===== config.mk =====
export PLATFORM = asap7
export DESIGN_NAME = ila_capture_ctrl
export DESIGN_NICKNAME = d
export VERILOG_FILES = /design/src/rtl/ila_capture_ctrl.sv
export SDC_FILE = /design/constraint.sdc
export NUM_CORES = 1
export LEC_CHECK = 0
export BUFFER_PORTS_ARGS = -buffer_cell BUFx2_ASAP7_75t_R
export CORE_UTILIZATION = 56
export CORNER = BC
export CTS_CLUSTER_SIZE = 16
export DETAILED_ROUTE_END_ITERATION = 10
export GPL_ROUTABILITY_DRIVEN = 0
export PLACE_DENSITY = 0.82
export SYNTH_ARGS = -nofsm -noshare
export SYNTH_HDL_FRONTEND = slang
export SYNTH_SLANG_ARGS = --single-unit

===== constraint.sdc =====
# times in ps, capacitances in fF
create_clock -name clk_i -period 250 [get_ports clk_i]
set_input_delay 75 -clock clk_i [delete_from_list [all_inputs] [get_ports clk_i]]
set_output_delay 75 -clock clk_i [all_outputs]
set_load 10 [all_outputs]

===== src/rtl/ila_capture_ctrl.sv =====
// Capture sequencer for the ILA sample buffer: drives the write side of a
// circular sample RAM through pre-trigger, post-trigger and done phases.
module ila_capture_ctrl #(
  parameter int ADDR_W = 10,
  parameter int TRIG_W = 4
) (
  input  logic              clk_i,
  input  logic              arst_i,
  input  logic              arm_i,
  input  logic              abort_i,
  input  logic [TRIG_W-1:0] trig_i,
  input  logic [TRIG_W-1:0] trig_mask_i,
  input  logic [TRIG_W-1:0] trig_val_i,
  input  logic [ADDR_W-1:0] post_cnt_i,
  input  logic              sample_en_i,
  output logic              wr_en_o,
  output logic [ADDR_W-1:0] wr_addr_o,
  output logic              busy_o,
  output logic              triggered_o,
  output logic              done_o,
  output logic [ADDR_W-1:0] trig_addr_o,
  output logic [ADDR_W:0]   count_o
);

  typedef enum logic [1:0] {
    ST_IDLE = 2'd0,
    ST_PRE  = 2'd1,
    ST_POST = 2'd2,
    ST_DONE = 2'd3
  } state_e;

  localparam logic [ADDR_W:0]   COUNT_FULL = {1'b1, {ADDR_W{1'b0}}};
  localparam logic [ADDR_W-1:0] POST_LAST  = ADDR_W'(1);

  state_e            state_q, state_d;
  logic [ADDR_W-1:0] wr_ptr_q, wr_ptr_d;
  logic [ADDR_W-1:0] post_q, post_d;
  logic [ADDR_W-1:0] trig_addr_q, trig_addr_d;
  logic [ADDR_W:0]   count_q, count_d;
  logic              triggered_q, triggered_d;
  logic              done_q, done_d;

  logic match;
  logic busy;
  logic wr_en;

  assign match = ((trig_i ^ trig_val_i) & trig_mask_i) == '0;
  assign busy  = (state_q == ST_PRE) || (state_q == ST_POST);
  // A control pulse owns its cycle: neither arm nor abort lets a sample land.
  assign wr_en = sample_en_i & busy & ~arm_i & ~abort_i;

  always_comb begin
    // NOTE: every _d starts from its _q so no path through this block
    // leaves a signal unassigned, which would infer a latch.
    state_d     = state_q;
    wr_ptr_d    = wr_ptr_q;
    post_d      = post_q;
    trig_addr_d = trig_addr_q;
    count_d     = count_q;
    triggered_d = triggered_q;
    done_d      = done_q;

    if (abort_i) begin
      // Abort keeps count and trigger address so the host can still inspect them.
      state_d     = ST_IDLE;
      triggered_d = 1'b0;
      done_d      = 1'b0;
    end else if (arm_i) begin
      state_d     = ST_PRE;
      wr_ptr_d    = '0;
      count_d     = '0;
      triggered_d = 1'b0;
      done_d      = 1'b0;
    end else if (wr_en) begin
      wr_ptr_d = wr_ptr_q + 1'b1;
      if (count_q != COUNT_FULL) begin
        count_d = count_q + 1'b1;
      end

      unique case (state_q)
        ST_PRE: begin
          if (match) begin
            trig_addr_d = wr_ptr_q;
            triggered_d = 1'b1;
            post_d      = post_cnt_i;
            if (post_cnt_i == '0) begin
              state_d = ST_DONE;
              done_d  = 1'b1;
            end else begin
              state_d = ST_POST;
            end
          end
        end
        ST_POST: begin
          post_d = post_q - 1'b1;
          if (post_q == POST_LAST) begin
            state_d = ST_DONE;
            done_d  = 1'b1;
          end
        end
        default: ;
      endcase
    end
  end

  // NOTE: sequential state uses non-blocking assignments so every flop
  // samples the pre-edge value of the others.
  always_ff @(posedge clk_i or posedge arst_i) begin
    if (arst_i) begin
      state_q     <= ST_IDLE;
      wr_ptr_q    <= '0;
      post_q      <= '0;
      trig_addr_q <= '0;
      count_q     <= '0;
      triggered_q <= 1'b0;
      done_q      <= 1'b0;
    end else begin
      state_q     <= state_d;
      wr_ptr_q    <= wr_ptr_d;
      post_q      <= post_d;
      trig_addr_q <= trig_addr_d;
      count_q     <= count_d;
      triggered_q <= triggered_d;
      done_q      <= done_d;
    end
  end

  assign wr_en_o     = wr_en;
  assign wr_addr_o   = wr_ptr_q;
  assign busy_o      = busy;
  assign triggered_o = triggered_q;
  assign done_o      = done_q;
  assign trig_addr_o = trig_addr_q;
  assign count_o     = count_q;

endmodule


==> results.txt, run 1 <==
status - finished clean
mean post-synth cell area - 0.144 µm²
slew at the pin closest to its max-slew limit - 109 ps
Core Region - 67.8 µm²
share of Yosys cell area claimed by the top area cell type - 0.427
Min-Delay Endpoint - post_q[4]
num ports - 62
nets - 415
Min-Delay Path Class - reg -> reg
origin of the worst min-delay path - post_q[4]
peak supply drop - 4.16 mV
path type of the worst setup path - reg -> out
Max stage delay cell, worst path - DFFASRHQNx1_ASAP7_75t_R
kind of capture point of the worst setup path - output port
flip-flop cell with the highest count after synthesis - DFFASRHQNx1_ASAP7_75t_R
detailed-router iteration count before antenna repair - 3
Die X - 10.4 µm
adder-cell area share of the yosys netlist - 0
combinational family with the most area after synthesis - compound AO/OA/AOI/OAI gates
area fraction in and, or, nand and nor cells after synthesis - 0.213
IO Port Bufs - 61
fraction of the yosys area taken by sequential cells - 0.427
sum of negative setup slack - 0 ps
setup skew after layout - 3.79 ps
number of sinks on the clock net - 45
worst path cell trace - XOR2x2, NAND3x2, INVx4, BUFx3
Clk pin slew, worst setup/hold paths - 31 ps
total power - 0.860 mW
routed vias - 3,016
most area-hungry cell type in the Yosys netlist - DFFASRHQNx1_ASAP7_75t_R
Synth Register Bits - 45
DRC violations left - 0
fin cells - 448
number of hold buffers added after cts - 0
hold-critical path depth - 1
CTS tree - built
Fin. Hold Viols - 0
violation count after the first detailed-routing iteration - 95
Max Cap Violations - 0
number of buffers on the longest clock path - 2
Crit path largest cell delay - 50 ps
combinational power share - 0.426
total power divided by cell area - 17,700 nW/µm²
leakage power figure - 24.2 nW
Netlist Area Pre-Place - 40.0 µm²
clock share of power - 0.169
area grow syn2layout - 21.3%
DRT M2 WL - 267 µm
setup repair after global routing missed its margin - no
internal cell power - 0.477 mW
number of fillers in the final layout - 361
clock latency at the later pin of the worst-skew pair - 40 ps
Synth cell types - 40
Async S/R FF share, synth - 1.00
H-tree lvl count - 2
average routed wire per standard cell - 1.71 µm
total setup violations reported at the end of the flow - 0
via count of the first global-routing pass - 2,770
share of layout cells above drive strength 1 - 0.366
net switching fraction of the power - 0.446
final antenna diode count - 0
CTS root buffer - BUFx2_ASAP7_75t_R
worst-case setup slack after placement - 20.7 ps
DIE AREA - 109 µm²
Post-Layout Inst Area - 48.5 µm²
compound-cell area share of the yosys netlist - 0.246
maximum fanout along the worst path - 3
count of synthesis-stage warnings from yosys - 1
fraction of the cycle the final worst path needs - 0.971
number of instances in the placed design - 439
global-route wire length before repair - 1280 µm
most common cell after layout, fill and taps aside - BUFx2_ASAP7_75t_R
total track usage - 0.0884
minimum clock period after layout - 243 ps
number of cells on the worst reg-to-reg path - 7
cts bufs inserted - 5
Synth area leaders - DFFASRHQNx1_ASAP7_75t_R (43%), OAI21x1_ASAP7_75t_R (5.0%), AOI21x1_ASAP7_75t_R (4.7%)
Synth Instances - 278
die height - 10.4 µm
top library cells by usage in the layout, fill and taps aside - BUFx2_ASAP7_75t_R (65), DFFASRHQNx1_ASAP7_75t_R (45), TIEHIx1_ASAP7_75t_R (45), INVx1_ASAP7_75t_R (38)
data required time at the worst endpoint - 175 ps
detailed-route wire length - 765 µm
start of the worst register-to-register path - state_q[1]
switching power - 0.383 mW
data arrival at the endpoint of the critical path - 168 ps
parity-gate share of the synthesized area counting xor and xnor cells - 0.0288
share of total power in sequential cells - 0.405
length of routed M3 wiring - 390 µm
Slew Limit Fails - 0
instance area after placement - 47.6 µm²
endpoint of the most critical register-to-register path - post_q[8]
number of core rows - 30
upper clock frequency limit - 4.12 GHz
M4 wire len - 81 µm
smallest setup slack after layout - 7.17 ps
relative slew slack - 0.658
startpoint types - flop
number of vias per cell after detailed routing - 6.73
Detail Placement HPWL - 598 µm
pin count of the biggest net entering global routing - 31
residual antenna-violating net count after detailed routing - 0
Overflow after GRT - 0
starting density of the core - 0.589
worst reg2reg setup slack - 31 ps
-- power by group through the flow --
stage	combinational (mW)	sequential, mW	clock, mW
5_1_grt	0.380	0.353	0.152
4_1_cts	0.367	0.348	0.145
6_report	0.367	0.348	0.145
2_1_floorplan	0.311	0.345	0
3_5_place_dp	0.367	0.355	0
3_3_place_gp	0.363	0.354	0
-- area by class of cell --
| class | instances | area [µm²] | share of cell area |
|---|---|---|---|
| multi-input cells | 177 | 19.5 | 0.403 |
| flip-flops and latches | 45 | 17.1 | 0.352 |
| repair buffers | 74 | 5.72 | 0.118 |
| tie cells | 45 | 1.97 | 0.0406 |
| inverters | 40 | 1.81 | 0.0373 |
| well taps | 60 | 1.75 | 0.0361 |
| clock buffers | 6 | 0.598 | 0.0123 |
| clock inverters | 1 | 0.0729 | 0.00150 |
-- logic make-up after synthesis --
group | Yosys count
and+or+nand+nor | 87
AOI/OAI and AO/OA | 83
buffers and inverters | 55
DFF | 45
xor gates and xnor gates | 7
other | 1
-- stage by stage --
step,util,hold slack [ps]
floorplan,-,38.5
global placement,0.703,40.8
detailed placement,0.703,41.4
CTS,0.714,42.0
global route,0.715,43.6
finish,0.715,42.5
-- layer usage --
| metal | GRT usage | part of all wire | vias up |
|---|---|---|---|
| M4 | 0.0308 | 0.11 | 35 |
| M5 | 0.0229 | 0.033 | 0 |
| M6 | 0 | 0 | 0 |
| M7 | 0 | 0 | - |
| M1 | - | - | 1138 |
| M3 | 0.182 | 0.51 | 195 |
| M2 | 0.195 | 0.35 | 1648 |
-- flip-flops by register name, indices dropped and copies added, names as in the netlist --
register,flops
triggered_o,1
state_q,2
count_o,11
post_q,10
wr_addr_o,10
done_o,1
trig_addr_o,10
-- critical path: cells and delay by family, from the launching register on --
kind,cells,cell delay [ps]
DFF,1,50
buffers and inverters,2,26
and+or+nand+nor,1,19
xor gates and xnor gates,1,30
-- worst max path at each step --
| stage | start | endpoint | slack [ps] | depth (start not counted) |
|---|---|---|---|---|
| detailed placement | abort_i | wr_en_o | 21 | 5 |
| CTS | state_q[1] | wr_en_o | 4 | 4 |
| finish | state_q[1] | wr_en_o | 7 | 4 |
| global placement | abort_i | wr_en_o | 22 | 5 |
| global route | state_q[0] | wr_en_o | 2 | 4 |
| floorplan | abort_i | wr_en_o | 0.6 | 5 |
-- what timing repair did --
item	4_1_cts	5_1_grt
setup buffers	1	1
setup endpoints to repair	1	1
gates resized for setup	0	1
-- synth_stat cells (all sizes together), types with 2 or more instances --
cell	instances
OAI21	17
INV	40
AND2	10
AND3	15
OR4	9
DFFASRHQN	45
OR5	2
XOR2	5
NOR2	5
OR2	8
NAND2	12
AO21	7
AOI21	16
BUF	15
AND4	9
OR3	12
AND5	3
OAI22	8
XNOR2	2
AOI22	2
OA211	10
AOI211	3
OA21	17
(Power assumes the default switching activity.)
==> run 2: changes to the inputs <==
BUFFER_PORTS_ARGS = not set   (was -buffer_cell BUFx2_ASAP7_75t_R)
CELL_PAD_IN_SITES_DETAIL_PLACEMENT = 0   (was not set)
CELL_PAD_IN_SITES_GLOBAL_PLACEMENT = 1   (was not set)
CORE_UTILIZATION = 50   (was 56)
DONT_BUFFER_PORTS = 1   (was not set)
PLACE_DENSITY = not set   (was 0.82)
PLACE_DENSITY_LB_ADDON = 0.1   (was not set)
==> results.txt, run 2 (synthesized netlist as in run 1, its figures left out) <==
CTS tree - built
Core Region - 77.0 µm² (+14%)
average routed wire per standard cell - 1.93 µm (+13%)
clock share of power - 0.164 (-0.005)
worst-case setup slack after placement - 33.6 ps (+12.9 ps)
detailed-router iteration count before antenna repair - 3 (unchanged)
Max stage delay cell, worst path - DFFASRHQNx1_ASAP7_75t_R
CTS root buffer - BUFx2_ASAP7_75t_R
residual antenna-violating net count after detailed routing - 0 (unchanged)
Fin. Hold Viols - 0 (unchanged)
hold-critical path depth - 1 (unchanged)
fraction of the cycle the final worst path needs - 0.978 (+0.00695)
setup repair after global routing missed its margin - no
hold slack - 26.5 ps (-16.0 ps)
share of total power in sequential cells - 0.442 (+0.037)
total setup violations reported at the end of the flow - 0 (unchanged)
multi-input combinational cell area - 19.5 µm² (unchanged)
data arrival at the endpoint of the critical path - 170 ps (+2 ps)
number of core rows - 32 (+6.7%)
internal cell power - 0.422 mW (-12%)
share of layout cells above drive strength 1 - 0.241 (-0.125)
number of vias per cell after detailed routing - 7.01 (+4.1%)
Levels on crit path - 3 (-1)
kind of capture point of the worst setup path - output port
sum of negative setup slack - 0 ps (unchanged)
startpoint types - flop
relative slew slack - 0.628 (-0.0305)
net switching fraction of the power - 0.466 (+0.0204)
top cell family by delay on the critical path - flip-flops
Max Cap Violations - 0 (unchanged)
cts bufs inserted - 5 (unchanged)
setup skew after layout - 3.95 ps (+0.161 ps)
number of buffers on the longest clock path - 2 (unchanged)
DRC violations left - 0 (unchanged)
smallest setup slack after layout - 5.44 ps (-1.74 ps)
top library cells by usage in the layout, fill and taps aside - DFFASRHQNx1_ASAP7_75t_R (45), TIEHIx1_ASAP7_75t_R (45), INVx1_ASAP7_75t_R (38), OA21x2_ASAP7_75t_R (17), OAI21x1_ASAP7_75t_R (17)
Detail Placement HPWL - 561 µm (-6.1%)
slew at the pin closest to its max-slew limit - 119 ps (+9.77 ps)
number of cells on the worst reg-to-reg path - 7 (unchanged)
die height - 10.9 µm (+4.7%)
pin count of the biggest net entering global routing - 46 (+48%)
leakage power figure - 20.4 nW (-16%)
IO Port Bufs - 0 (-100%)
number of flip-flops under the largest register name - 11 (unchanged)
total track usage - 0.0786 (-0.00976)
worst path cell trace - XOR2x2, NAND3x2, INVx6
peak supply drop - 4.61 mV (+11%)
path type of the worst setup path - reg -> out
status - finished clean
number of fillers in the final layout - 430 (+19%)
combinational power share - 0.394 (-0.032)
detailed-route wire length - 750 µm (-2.0%)
violation count after the first detailed-routing iteration - 113 (+19%)
switching power - 0.368 mW (-4.0%)
routed vias - 2,718 (-9.9%)
global-route wire length before repair - 1240 µm (-2.9%)
DIE AREA - 120 µm² (+9.7%)
starting density of the core - 0.519 (-0.0703)
upper clock frequency limit - 4.09 GHz (-0.71%)
Overflow after GRT - 0 (unchanged)
data required time at the worst endpoint - 175 ps (about the same)
Clk pin slew, worst setup/hold paths - 29 ps (-2 ps)
H-tree lvl count - 2 (unchanged)
Slew Limit Fails - 0 (unchanged)
nets - 350 (-16%)
area grow syn2layout - 9.19%
via count of the first global-routing pass - 2,544 (-8.2%)
maximum fanout along the worst path - 24 (+21)
Crit path largest cell delay - 50 ps (about the same)
number of buffers and inverters on the critical path - 1 (-1)
num ports - 62 (unchanged)
final antenna diode count - 0 (unchanged)
minimum clock period after layout - 245 ps (+1.74 ps)
Die X - 10.9 µm (+4.7%)
sequential standard cell area - 17.1 µm² (unchanged)
total power divided by cell area - 18,100 nW/µm² (+2.0%)
number of sinks on the clock net - 45 (unchanged)
Min-Delay Path Class - in -> reg
clock latency at the later pin of the worst-skew pair - 41 ps (about the same)
[run 2: area by class of cell]
class / instances / area share
Tap cell: 64 / 0.0428
Clock inverter: 1 / 0.00200
Sequential cell: 45 / 0.391
Inverter: 40 / 0.0421
Timing Repair Buffer: 9 / 0.0180
Tie cell: 45 / 0.0451
Multi-Input combinational cell: 177 / 0.447
Clock buffer: 7 / 0.0117
[run 2: worst register-to-register path: cells and delay by family, from the launching register on]
family	cells	stage delay [ps]
DFF	1	50
buffers and inverters	3	58
and+or+nand+nor	2	43
AOI/OAI and AO/OA	2	51
[run 2: stage by stage]
step	power [mW]	instances	area [µm²]	util
after detailed placement	0.668	379	42.9	0.558
after floorplan	0.656	322	41.9	-
after global placement	0.667	379	42.9	0.558
after CTS	0.794	388	43.6	0.566
final	0.790	388	43.6	0.567
after global routing	0.815	388	43.6	0.567
[run 2: metal layers]
layer,GRT usage,vias up,routed length (µm)
M1,-,1009,-
M2,0.185,1501,292
M3,0.150,169,352
M4,0.0276,39,69
M5,0.0242,0,36
M6,0,0,0
M7,0,-,0
[run 2: final timing paths]
kind	startpoint	to	slack (ps)
worst max-delay path	state_q[1]	wr_en_o	5
worst min-delay path	abort_i	state_q[0]	27
worst max register to register	state_q[1]	post_q[8]	36
worst min register to register	post_q[9]	post_q[9]	41
max in group asynchronous	arst_i	post_q[5]	172
min in group asynchronous	arst_i	trig_addr_o[0]	41
[run 2: timing repair]
item | in CTS | in global routing
gates resized for setup | 0 | 2
setup endpoints to repair | 1 | 1
hold buffers | 0 | 0
setup buffers | 1 | 0
hold endpoints to repair | 0 | 0
pin swaps | 0 | 1
[run 2: power groups by stage]
stage	logic [mW]	clock network, mW	registers (mW)
after floorplan	0.311	0	0.345
after global placement	0.311	0	0.355
after detailed placement	0.313	0	0.355
after CTS	0.313	0.132	0.349
after global routing	0.323	0.138	0.354
final	0.311	0.130	0.349
==> run 3: changes to the inputs <==
CORE_UTILIZATION = 40   (was 50)
==> results.txt, run 3 (synthesized netlist as in run 1, its figures left out) <==
Die X - 12.0 µm (+9.6%)
starting density of the core - 0.414 (-0.105)
number of buffers on the longest clock path - 2 (unchanged)
detailed-router iteration count before antenna repair - 2 (-1)
residual antenna-violating net count after detailed routing - 0 (unchanged)
CTS root buffer - BUFx2_ASAP7_75t_R
Core Region - 96.6 µm² (+25%)
IO Port Bufs - 0 (unchanged)
pin count of the biggest net entering global routing - 46 (unchanged)
CTS tree - built
total power - 0.804 mW (+1.8%)
startpoint types - flop
detailed-route wire length - 787 µm (+4.9%)
data arrival at the endpoint of the critical path - 166 ps (-4 ps)
Fin. Hold Viols - 0 (unchanged)
average routed wire per standard cell - 1.99 µm (+2.8%)
upper clock frequency limit - 4.15 GHz (+1.5%)
data required time at the worst endpoint - 175 ps (about the same)
worst-case setup slack after placement - 30.2 ps (-3.35 ps)
fraction of the cycle the final worst path needs - 0.963 (-0.0148)
number of core rows - 36 (+13%)
cts bufs inserted - 5 (unchanged)
H-tree lvl count - 2 (unchanged)
worst path cell trace - XOR2x2, NAND3x2, INVx4
clock latency at the later pin of the worst-skew pair - 41 ps (about the same)
maximum fanout along the worst path - 24 (unchanged)
Post-Route Utilization - 0.455 (-0.112)
num ports - 62 (unchanged)
slew at the pin closest to its max-slew limit - 114 ps (-5.28 ps)
hold slack - 24.9 ps (-1.57 ps)
Detail Placement HPWL - 583 µm (+3.8%)
routed vias - 2,727 (+0.33%)
relative slew slack - 0.644 (+0.0165)
M4 wire len - 68 µm (-1.4%)
total track usage - 0.0677 (-0.0110)
sum of negative setup slack - 0 ps (unchanged)
setup repair after global routing missed its margin - no
fin cells - 396 (+2.1%)
top library cells by usage in the layout, fill and taps aside - DFFASRHQNx1_ASAP7_75t_R (45), TIEHIx1_ASAP7_75t_R (45), INVx1_ASAP7_75t_R (38), OA21x2_ASAP7_75t_R (17), OAI21x1_ASAP7_75t_R (17)
minimum clock period after layout - 241 ps (-3.71 ps)
kind of capture point of the worst setup path - output port
path type of the worst setup path - reg -> out
Slew Limit Fails - 0 (unchanged)
Max stage delay cell, worst path - DFFASRHQNx1_ASAP7_75t_R
Clk pin slew, worst setup/hold paths - 31 ps (+3 ps)
number of flip-flops under the largest register name - 11 (unchanged)
violation count after the first detailed-routing iteration - 60 (-47%)
Crit path largest cell delay - 50 ps (about the same)
Min-Delay Path Class - in -> reg
number of vias per cell after detailed routing - 6.89 (-1.7%)
DIE AREA - 144 µm² (+20%)
post-cts sizing count - 0 (unchanged)
Max Cap Violations - 0 (unchanged)
top cell family by delay on the critical path - flip-flops
number of sinks on the clock net - 45 (unchanged)
length of routed M3 wiring - 360 µm (+2.3%)
final antenna diode count - 0 (unchanged)
status - finished clean
share of layout cells above drive strength 1 - 0.241 (unchanged)
global-route wire length before repair - 1280 µm (+3.3%)
peak supply drop - 5.78 mV (+25%)
DRC violations left - 0 (unchanged)
Overflow after GRT - 0 (unchanged)
nets - 350 (unchanged)
die height - 12.0 µm (+9.6%)
leakage power figure - 20.5 nW (+0.38%)
smallest setup slack after layout - 9.14 ps (+3.71 ps)
instance area after placement - 43.2 µm² (+0.54%)
via count of the first global-routing pass - 2,519 (-0.98%)
area grow syn2layout - 9.96%
total setup violations reported at the end of the flow - 0 (unchanged)
number of instances in the placed design - 387 (+2.1%)
DRT M2 WL - 329 µm (+13%)
Post-Layout Inst Area - 43.9 µm² (+0.70%)
setup skew after layout - 4.24 ps (+0.286 ps)
total power divided by cell area - 18,300 nW/µm² (+1.1%)
number of buffers and inverters on the critical path - 1 (unchanged)
-- run 3: cell types whose count changed in the layout (fill, tap and decap cells not counted), sizes merged --
cell	before	now
BUF	16	15
INV	41	42
-- run 3: power by group --
group | total, mW | internal, mW | switching [mW] | leakage [nW]
clock network | 0.144 | 0.0505 | 0.0935 | 0.484
registers | 0.348 | 0.292 | 0.0566 | 4.92
logic | 0.311 | 0.0896 | 0.222 | 15.1
-- run 3: repair_timing --
action | 4_1_cts | 5_1_grt
hold buffers | 0 | 0
setup buffers | 0 | 1
endpoints found under the setup margin | 0 | 1
-- run 3: layout make-up --
cell class | instances | area, µm²
inverters | 40 | 1.81
clock buffers | 6 | 0.539
well taps | 72 | 2.10
clock inverters | 2 | 0.160
repair buffers | 9 | 0.787
fillers | 522 | 52.6
flip-flops and latches | 45 | 17.1
multi-input cells | 177 | 19.5
tie cells | 45 | 1.97
-- run 3: worst paths after layout --
path / start / end / slack, ps / cells after the start
min in group asynchronous: arst_i / trig_addr_o[1] / 47 / 2
max in group asynchronous: arst_i / post_q[3] / 175 / 2
setup / recovery: state_q[0] / wr_en_o / 9 / 3
setup reg to reg: state_q[1] / post_q[4] / 34 / 7
hold / removal: abort_i / state_q[0] / 25 / 1
hold reg to reg: post_q[9] / post_q[9] / 40 / 1
-- run 3: layer usage --
layer / part of all wire / global-route usage
M2: 0.42 / 0.160
M3: 0.46 / 0.127
M4: 0.086 / 0.0266
M5: 0.037 / 0.0182
M6: 0 / 0
M7: 0 / 0
